**src/rtl/alu_pkg.sv**
```systemverilog
// alu_pkg: ALU opcode enum and datapath width shared by the ALU, its interface and the control decoder
package alu_pkg;
  localparam int ALU_W = 32;
  typedef enum logic [2:0] {
    ALU_ADD = 3'd0,
    ALU_SUB = 3'd1,
    ALU_MUL = 3'd2,
    ALU_DIV = 3'd3,
    ALU_AND = 3'd4,
    ALU_OR  = 3'd5,
    ALU_XOR = 3'd6,
    ALU_SLT = 3'd7
  } alu_op_e;
endpackage

```
**src/rtl/arithmetic_logic_unit_if.sv**
```systemverilog
// arithmetic_logic_unit_if: ALU bus; master drives inpReadData1/inpData2/aluControl, slave returns aluResult/outZero/outDivZero
interface arithmetic_logic_unit_if;
  import alu_pkg::*;
  logic [ALU_W-1:0] inpReadData1;
  logic [ALU_W-1:0] inpData2;
  logic [2:0] aluControl;
  logic [ALU_W-1:0] aluResult;
  logic outZero;
  logic outDivZero;
  modport master(output inpReadData1, inpData2, aluControl, input aluResult, outZero, outDivZero);
  modport slave(input inpReadData1, inpData2, aluControl, output aluResult, outZero, outDivZero);
endinterface

```
**src/rtl/alu_signed_divider.sv**
```systemverilog
// alu_signed_divider: combinational signed a/b (truncating) via restoring division on magnitudes; ports a, b in, q out
module alu_signed_divider
  import alu_pkg::*;
(
  input  logic [ALU_W-1:0] a,
  input  logic [ALU_W-1:0] b,
  output logic [ALU_W-1:0] q
);
  logic [ALU_W-1:0] ma, mb, quo;
  logic [ALU_W:0] rem;
  assign ma = a[ALU_W-1] ? -a : a;
  assign mb = b[ALU_W-1] ? -b : b;
  always_comb begin
    rem = '0;
    quo = '0;
    for (int i = ALU_W - 1; i >= 0; i--) begin
      rem = {rem[ALU_W-1:0], ma[i]};
      quo[i] = rem >= {1'b0, mb};
      rem = quo[i] ? rem - {1'b0, mb} : rem;
    end
  end
  assign q = (b == '0) ? '1 :
             (a == {1'b1, {(ALU_W-1){1'b0}}} && b == '1) ? a :
             (a[ALU_W-1] ^ b[ALU_W-1]) ? -quo : quo;
endmodule

```
**src/rtl/arithmetic_logic_unit.sv**
```systemverilog
// arithmetic_logic_unit: combinational 32-bit ALU with sticky divide-by-zero flag; ports clk, rst_n, bus (slave)
module arithmetic_logic_unit
  import alu_pkg::*;
(
  input logic clk,
  input logic rst_n,
  arithmetic_logic_unit_if.slave bus
);
  logic [ALU_W-1:0] a, b, quo, res;
  logic div_zero;
  assign a = bus.inpReadData1;
  assign b = bus.inpData2;
  alu_signed_divider u_div (.a(a), .b(b), .q(quo));
  always_comb begin
    res = '0;
    case (alu_op_e'(bus.aluControl))
      ALU_ADD: res = a + b;
      ALU_SUB: res = a - b;
      ALU_MUL: res = $signed(a) * $signed(b);
      ALU_DIV: res = quo;
      ALU_AND: res = a & b;
      ALU_OR:  res = a | b;
      ALU_XOR: res = a ^ b;
      ALU_SLT: res = {{(ALU_W-1){1'b0}}, $signed(a) < $signed(b)};
      default: res = '0;
    endcase
  end
  always_ff @(posedge clk or negedge rst_n)
    if (!rst_n) div_zero <= 1'b0;
    else if (bus.aluControl == ALU_DIV && b == '0) div_zero <= 1'b1;
  assign bus.aluResult = res;
  assign bus.outZero = res == '0;
  assign bus.outDivZero = div_zero;
endmodule

```
**src/flat_wrapper.sv**
```systemverilog
// flat-port wrapper written by rule: the top's interface ports become plain ports
module arithmetic_logic_unit_flat import alu_pkg::*;
  (clk, rst_n, bus_inpReadData1, bus_inpData2, bus_aluControl, bus_aluResult, bus_outZero, bus_outDivZero);
  arithmetic_logic_unit_if bus_i ();
  input logic clk;
  input logic rst_n;
  input wire logic [$bits(bus_i.inpReadData1)-1:0] bus_inpReadData1;
  input wire logic [$bits(bus_i.inpData2)-1:0] bus_inpData2;
  input wire logic [$bits(bus_i.aluControl)-1:0] bus_aluControl;
  output wire logic [$bits(bus_i.aluResult)-1:0] bus_aluResult;
  output wire logic [$bits(bus_i.outZero)-1:0] bus_outZero;
  output wire logic [$bits(bus_i.outDivZero)-1:0] bus_outDivZero;
  assign bus_i.inpReadData1 = bus_inpReadData1;
  assign bus_i.inpData2 = bus_inpData2;
  assign bus_i.aluControl = bus_aluControl;
  assign bus_aluResult = bus_i.aluResult;
  assign bus_outZero = bus_i.outZero;
  assign bus_outDivZero = bus_i.outDivZero;
  arithmetic_logic_unit u_core (.clk(clk), .rst_n(rst_n), .bus(bus_i));
endmodule
```
**config.mk**
```make
export PLATFORM = asap7
export DESIGN_NAME = arithmetic_logic_unit_flat
export DESIGN_NICKNAME = d
export VERILOG_FILES = /design/src/rtl/alu_pkg.sv /design/src/rtl/arithmetic_logic_unit_if.sv /design/src/rtl/alu_signed_divider.sv /design/src/rtl/arithmetic_logic_unit.sv /design/src/flat_wrapper.sv
export SDC_FILE = /design/constraint.sdc
export NUM_CORES = 2
export LEC_CHECK = 0
export BUFFER_PORTS_ARGS = -buffer_cell BUFx2_ASAP7_75t_R
export CORE_MARGIN = 1
export CORE_UTILIZATION = 30
export CORNER = TC
export CTS_CLUSTER_SIZE = 8
export DETAILED_ROUTE_END_ITERATION = 8
export GPL_ROUTABILITY_DRIVEN = 0
export GPL_TIMING_DRIVEN = 0
export PLACE_DENSITY = 0.45
export SETUP_SLACK_MARGIN = 15.0
export SYNTH_ARGS = -nofsm -noshare
export SYNTH_HDL_FRONTEND = slang
export SYNTH_SLANG_ARGS = --single-unit
```
**constraint.sdc**
```tcl
# times in ps, capacitances in fF
create_clock -name clk -period 33610 [get_ports clk]
set_input_delay 6722 -clock clk [delete_from_list [all_inputs] [get_ports clk]]
set_output_delay 6722 -clock clk [all_outputs]
set_load 1 [all_outputs]
```
# [Yosys cells after proc, flatten, opt, wreduce, memory -nomap -nowiden]
# Index checks and enable logic that the tools add are counted.
[totals] regBits=1 out_inout_bits=34
[op_classes] add_sub_neg=36 multipliers=1 magnitude_cmp=33 eq_ne=9 mux=37 bitwise_logic=4 reduce_logical=5
[op_table] cell="two-way mux 32 bit" count=36
[op_table] cell="greater-or-equal comparator 33 x 32 -> 1 bit" count=31
[op_table] cell="subtractor 32 bit" count=31
[op_table] cell="one-hot mux 32 bit (8 select lines)" count=1
[op_table] cell="negator 32 bit" count=3
[op_table] cell="== test 32 bit (second input constant)" count=2
[op_table] cell="zero test 32 bit" count=2
[op_table] cell="adder 32 bit" count=1
[op_table] cell="bitwise AND 32 bit" count=1
[op_table] cell="greater-or-equal comparator 1 x 32 -> 1 bit" count=1
[op_table] cell="less-than comparator 32 bit" count=1
[op_table] cell="multiplier 32 x 32 -> 32 bit" count=1
[op_table] cell="OR 32 bit" count=1
[op_table] cell="subtractor 1 x 32 -> 32 bit" count=1
[op_table] cell="XOR 32 bit" count=1
[op_table] cell="== test 3 bit (second input constant)" count=4
[op_table] cell="== test 3 x 2 -> 1 bit (second input constant)" count=2
[op_table] cell="== test 3 x 1 -> 1 bit (second input constant)" count=1
[op_table] cell="zero test 3 bit" count=1
[op_table] cell="logical AND 1 bit" count=2
[op_table] cell="XOR 1 bit" count=1

# [Depth between registers and ports, before layout]
[logic_depth] word_depth=71 ltp_mapped=273

# [By module]
# Synthesis repeated with hierarchy kept, for this count alone.
[hier_totals] hier_cells=10496 area_unflattened_um2=1199.832
[by_module_without_submodules] mod="alu_signed_divider" n_inst=1 cells_each=7441 area_each_um2=878.941
[by_module_without_submodules] mod="arithmetic_logic_unit" n_inst=1 cells_each=3055 area_each_um2=320.891

# [Worst setup path before layout]
# No wires, ideal clock.
[synth_timing] kind="input to output" from="in bus_inpData2[10]" to="out bus_outZero" arrival_ps=14916.8 setup_slack_ps=11971.2 path_stages=261 cell_sequence="BUFx3 OR5x1 OR4x1 BUFx6f OA211x2 OR4x1 NOR2x1 AND3x2 AO21x1 AND3x1 BUFx3 NOR2x1 OR4x1 FAx1 AO211x2 OA21x2 AND3x1 XNOR2x2 (+225 left out) AND5x1 OA31x2 BUFx2 OA31x2 XNOR2x2 OA33x2 MAJx2 AO221x1 OA211x2 OAI22x1 AO211x2 BUFx6f AND2x2 XNOR2x2 AO221x1 AOI22x1 AND5x1 AND5x1"
[synth_via] elab_chain_len=71 elab_cells_between_ends=112
[synth_rtl] element="from (decl)" line="flat_wrapper.sv:8" text="input wire logic [$bits(bus_i.inpData2)-1:0] bus_inpData2;"
[synth_rtl] element="negator 32 bit" line="alu_signed_divider.sv:12" text="assign mb = b[ALU_W-1] ? -b : b;"
[synth_rtl] element="two-way mux 32 bit" line="alu_signed_divider.sv:12"
[synth_rtl] element="subtractor 1 x 32 -> 32 bit or greater-or-equal comparator 1 x 32 -> 1 bit (tied branches)" line="alu_signed_divider.sv:19, alu_signed_divider.sv:18"
[synth_rtl] element="two-way mux 32 bit" line="alu_signed_divider.sv:19" text="rem = quo[i] ? rem - {1'b0, mb} : rem;"
[synth_rtl] element="subtractor 32 bit or greater-or-equal comparator 33 x 32 -> 1 bit (tied branches)" line="alu_signed_divider.sv:19, alu_signed_divider.sv:18"
[synth_rtl] element="two-way mux 32 bit" line="alu_signed_divider.sv:19"
[synth_rtl] element="subtractor 32 bit or greater-or-equal comparator 33 x 32 -> 1 bit (tied branches)" line="alu_signed_divider.sv:19, alu_signed_divider.sv:18"
[synth_rtl] element="two-way mux 32 bit" line="alu_signed_divider.sv:19"
[synth_rtl] element="(+55 left out)"
[synth_rtl] element="two-way mux 32 bit" line="alu_signed_divider.sv:19"
[synth_rtl] element="greater-or-equal comparator 33 x 32 -> 1 bit" line="alu_signed_divider.sv:18" text="quo[i] = rem >= {1'b0, mb};"
[synth_rtl] element="negator 32 bit" line="alu_signed_divider.sv:24" text="(a[ALU_W-1] ^ b[ALU_W-1]) ? -quo : quo;"
[synth_rtl] element="two-way mux 32 bit" line="alu_signed_divider.sv:24"
[synth_rtl] element="two-way mux 32 bit" line="alu_signed_divider.sv:23" text="(a == {1'b1, {(ALU_W-1){1'b0}}} && b == '1) ? a :"
[synth_rtl] element="two-way mux 32 bit" line="alu_signed_divider.sv:22" text="assign q = (b == '0) ? '1 :"
[synth_rtl] element="one-hot mux 32 bit (8 select lines) *" line="arithmetic_logic_unit.sv:16" text="case (alu_op_e'(bus.aluControl))"
[synth_rtl] element="zero test 32 bit *" line="arithmetic_logic_unit.sv:32" text="assign bus.outZero = res == '0;"
[synth_rtl] element="to (decl)" line="flat_wrapper.sv:11" text="output wire logic [$bits(bus_i.outZero)-1:0] bus_outZero;"
# Every way passes the cells marked *; elsewhere a longest branch is shown, timed or not.

==> impl_results.md <==
- Outcome: finished clean
- Worst path bufs/invs: 34
- Largest net degree at the start of global routing: 30
- Post-synth top flop: DFFASRHQNx1
- Row count: 230
- Residual DRC count: 0
- Synthesis-stage register bit count: 1
- Final Slew Violations: 0
- IO Port Bufs: between 80 and 90
- Commonest non-fill, non-tap cell in the layout: XNOR2x2
- Overall routed net length: roughly 45000 um
- CP startpoint kind: input pin
- Area Growth Syn to Fin: 2.26%
- Cts repair resizes: 0
- Logic gate share of total power: 1.000
- Hold-fix buffers, CTS: 0
- Critical path's top delay family: compound AO/OA/AOI/OAI gates
- Slowest cell delay on critical path: slightly below 100 ps
- Worst VDD drop: ~0.32 mV
- Nets: 11000
- Die ar.: 4140 um^2
- Chip height: 64.3 um
- Mapped cell area: 1160 um^2
- Initial DRT Pass Iterations: 5
- Fmax: 0.0436 GHz
- Clock network power share: 0
- Sw power: 131 uW
- Wl on M2: 17300 um
- Vias per std cell: 9.18
- Core Footprint: 3870 um^2
- Fin crit period: about 23000 ps
- Max-Cap Viols: 0
- Max FFs per register: 1
- Setup TNS Final: 0 ps
- Sequential share of power: 0
- Pwr/cell area: 217 nW/um^2
- CP arrival: 16200 ps
- Headroom to the max-slew limit: 0.303
- Post-route cell area: 1190 um^2
- ANT cells: 0
- Sequential share of the synthesized area: 0.000325
- GR Overflow Total: 0
- Top routing layer used: M7
- Hold crit path type: flip-flop to flip-flop
- Antenna-violating nets left: 0
- I/O pin count: 103
- LEAKAGE: 916 nW
- Most frequent CP cell: XNOR2x2
- Drt initial violations: 2174
- Post-CTS setup buffers: 0
- Worst Path Max Fanout: 10
- Initial Util: 0.301
- Syn_nets: 10900
- Crit end category: output pin
- HPWL Detailed: 38700 um
- Net Sw Frac: 0.507
- Design internal power: approximately 130 uW
- Ys async rst share: 1.00
- Layout Skew: 0 ps
- Clock latency on the worst-skew pair: 2 ps
- RSZ-0062 raised after global routing: false
- Most frequent cells in the layout: XNOR2x2, AND2x2, INVx1, NAND2x1, BUFx2
- Slew @ Worst Pin: 223 ps
- Synthesis Warnings: 1
- Width of the die: ~64 um
- First-pass GRT wire length: 61800 um
- Syn Inst Count: 10500
- M3 WL: 22400 um
- Via Count: 103000
- # setup viols final: 0
- Placed Area: ~1200 um^2
- M4 WL: 4520 um
- Syn Area/Cell: 0.111 um^2
- Crit-path slowest cell: OAI21x1
- CP Class: input pin to output pin
- Final worst-path cycle share: 0.682
- Fin. Hold Viols: 0
- Vias in the first global route: 88400
- Drt wl/cell: 4.03 um
- Layout cell share with drive strength beyond 1: 0.496
- Post-synthesis cell type count: 60
- Critical Path RT: 26888 ps
- Clk pin slew, worst setup/hold paths: around 7.2 ps
- GRT Util Overall: 0.125
logic make-up after synthesis:
| group | synth area share |
|---|---|
| AO/OA/AOI/OAI | 0.287 |
| adder cells (fa/ha/maj) | 0.128 |
| XOR/XNOR | 0.201 |
| AND/OR/NAND/NOR | 0.300 |
| other | 0.0000375 |
| buffers and inverters | 0.0839 |
| flip-flops | 0.000325 |
path summary, 6_finish.rpt:
kind                                       startpoint                     to  slack (ps)  depth (start not counted)
worst max register to register  u_core.bus.outDivZero  u_core.bus.outDivZero       33482                          1
worst min register to register  u_core.bus.outDivZero  u_core.bus.outDivZero          81                          1
worst max-delay path                  bus_inpData2[2]            bus_outZero       10688                        259
max in group asynchronous                       rst_n  u_core.bus.outDivZero       26883                          1
min in group asynchronous                       rst_n  u_core.bus.outDivZero        6718                          1
worst min-delay path            u_core.bus.outDivZero  u_core.bus.outDivZero          81                          1
cell type report:
type	instances	area [um^2]
tie	1	0.0437
fill	19100	2680
tap	692	20.2
multi-input combinational	8756	1070
inverter	991	43.3
sequential	1	0.379
timing repair buffer	84	6.12
buffer	707	54.4
layer usage:
metal  GRT usage  vias up
M7      0.000266        -
M1             -    35600
M2         0.285    60400
M5        0.0155       18
M6             0        2
M4        0.0361      458
M3         0.265     6623
Yosys cell counts (67+ instances only):
| cell type | instances | area, um^2 |
|---|---|---|
| AND3x1 | 394 | 34.5 |
| OA21x2 | 495 | 50.5 |
| MAJx2 | 480 | 63.0 |
| BUFx2 | 608 | 44.3 |
| NAND2x1 | 723 | 63.2 |
| XOR2x2 | 195 | 31.3 |
| OAI21x1 | 200 | 23.3 |
| AND4x1 | 167 | 17.0 |
| AND5x1 | 71 | 8.28 |
| XNOR2x2 | 1251 | 201 |
| OR4x1 | 182 | 18.6 |
| AO211x2 | 114 | 26.6 |
| AO21x1 | 625 | 54.7 |
| OR3x1 | 365 | 31.9 |
| FAx1 | 422 | 86.1 |
| NOR2x1 | 247 | 21.6 |
| AND2x2 | 1077 | 94.2 |
| OA31x2 | 98 | 21.4 |
| BUFx3 | 70 | 6.12 |
| AO31x2 | 71 | 16.6 |
| INVx1 | 991 | 43.3 |
| OA211x2 | 282 | 32.9 |
| AOI21x1 | 226 | 26.4 |
| AO221x1 | 129 | 18.8 |
| NAND3x1 | 105 | 16.8 |
| AOI211x1 | 67 | 11.7 |
| AO32x1 | 88 | 10.3 |
| OR2x2 | 268 | 23.4 |
power by group through the flow:
stage / Clock [mW] / Combinational (mW) / Sequential, mW
detailed placement: 0 / 0.260 / 0.0000311
global route: 0 / 0.270 / 0.0000307
CTS: 0 / 0.260 / 0.0000311
floorplan: 0 / 0.217 / 0.0000311
finish: 0 / 0.259 / 0.0000307
global placement: 0 / 0.259 / 0.0000311
per-stage QoR:
step           setup slack [ps]  utilization  cells  hold WS, ps  power [mW]
2_1_floorplan             11971            -  10500         53.8       0.217
3_3_place_gp              10838        0.308  11200         81.2       0.259
3_5_place_dp              10831        0.308  11200         80.6       0.260
4_1_cts                   10809        0.308  11200         81.0       0.260
5_1_grt                   10464        0.308  11200         84.9       0.270
6_report                  10688        0.308  11200         81.0       0.259
Power figures use the tool's default switching activity.
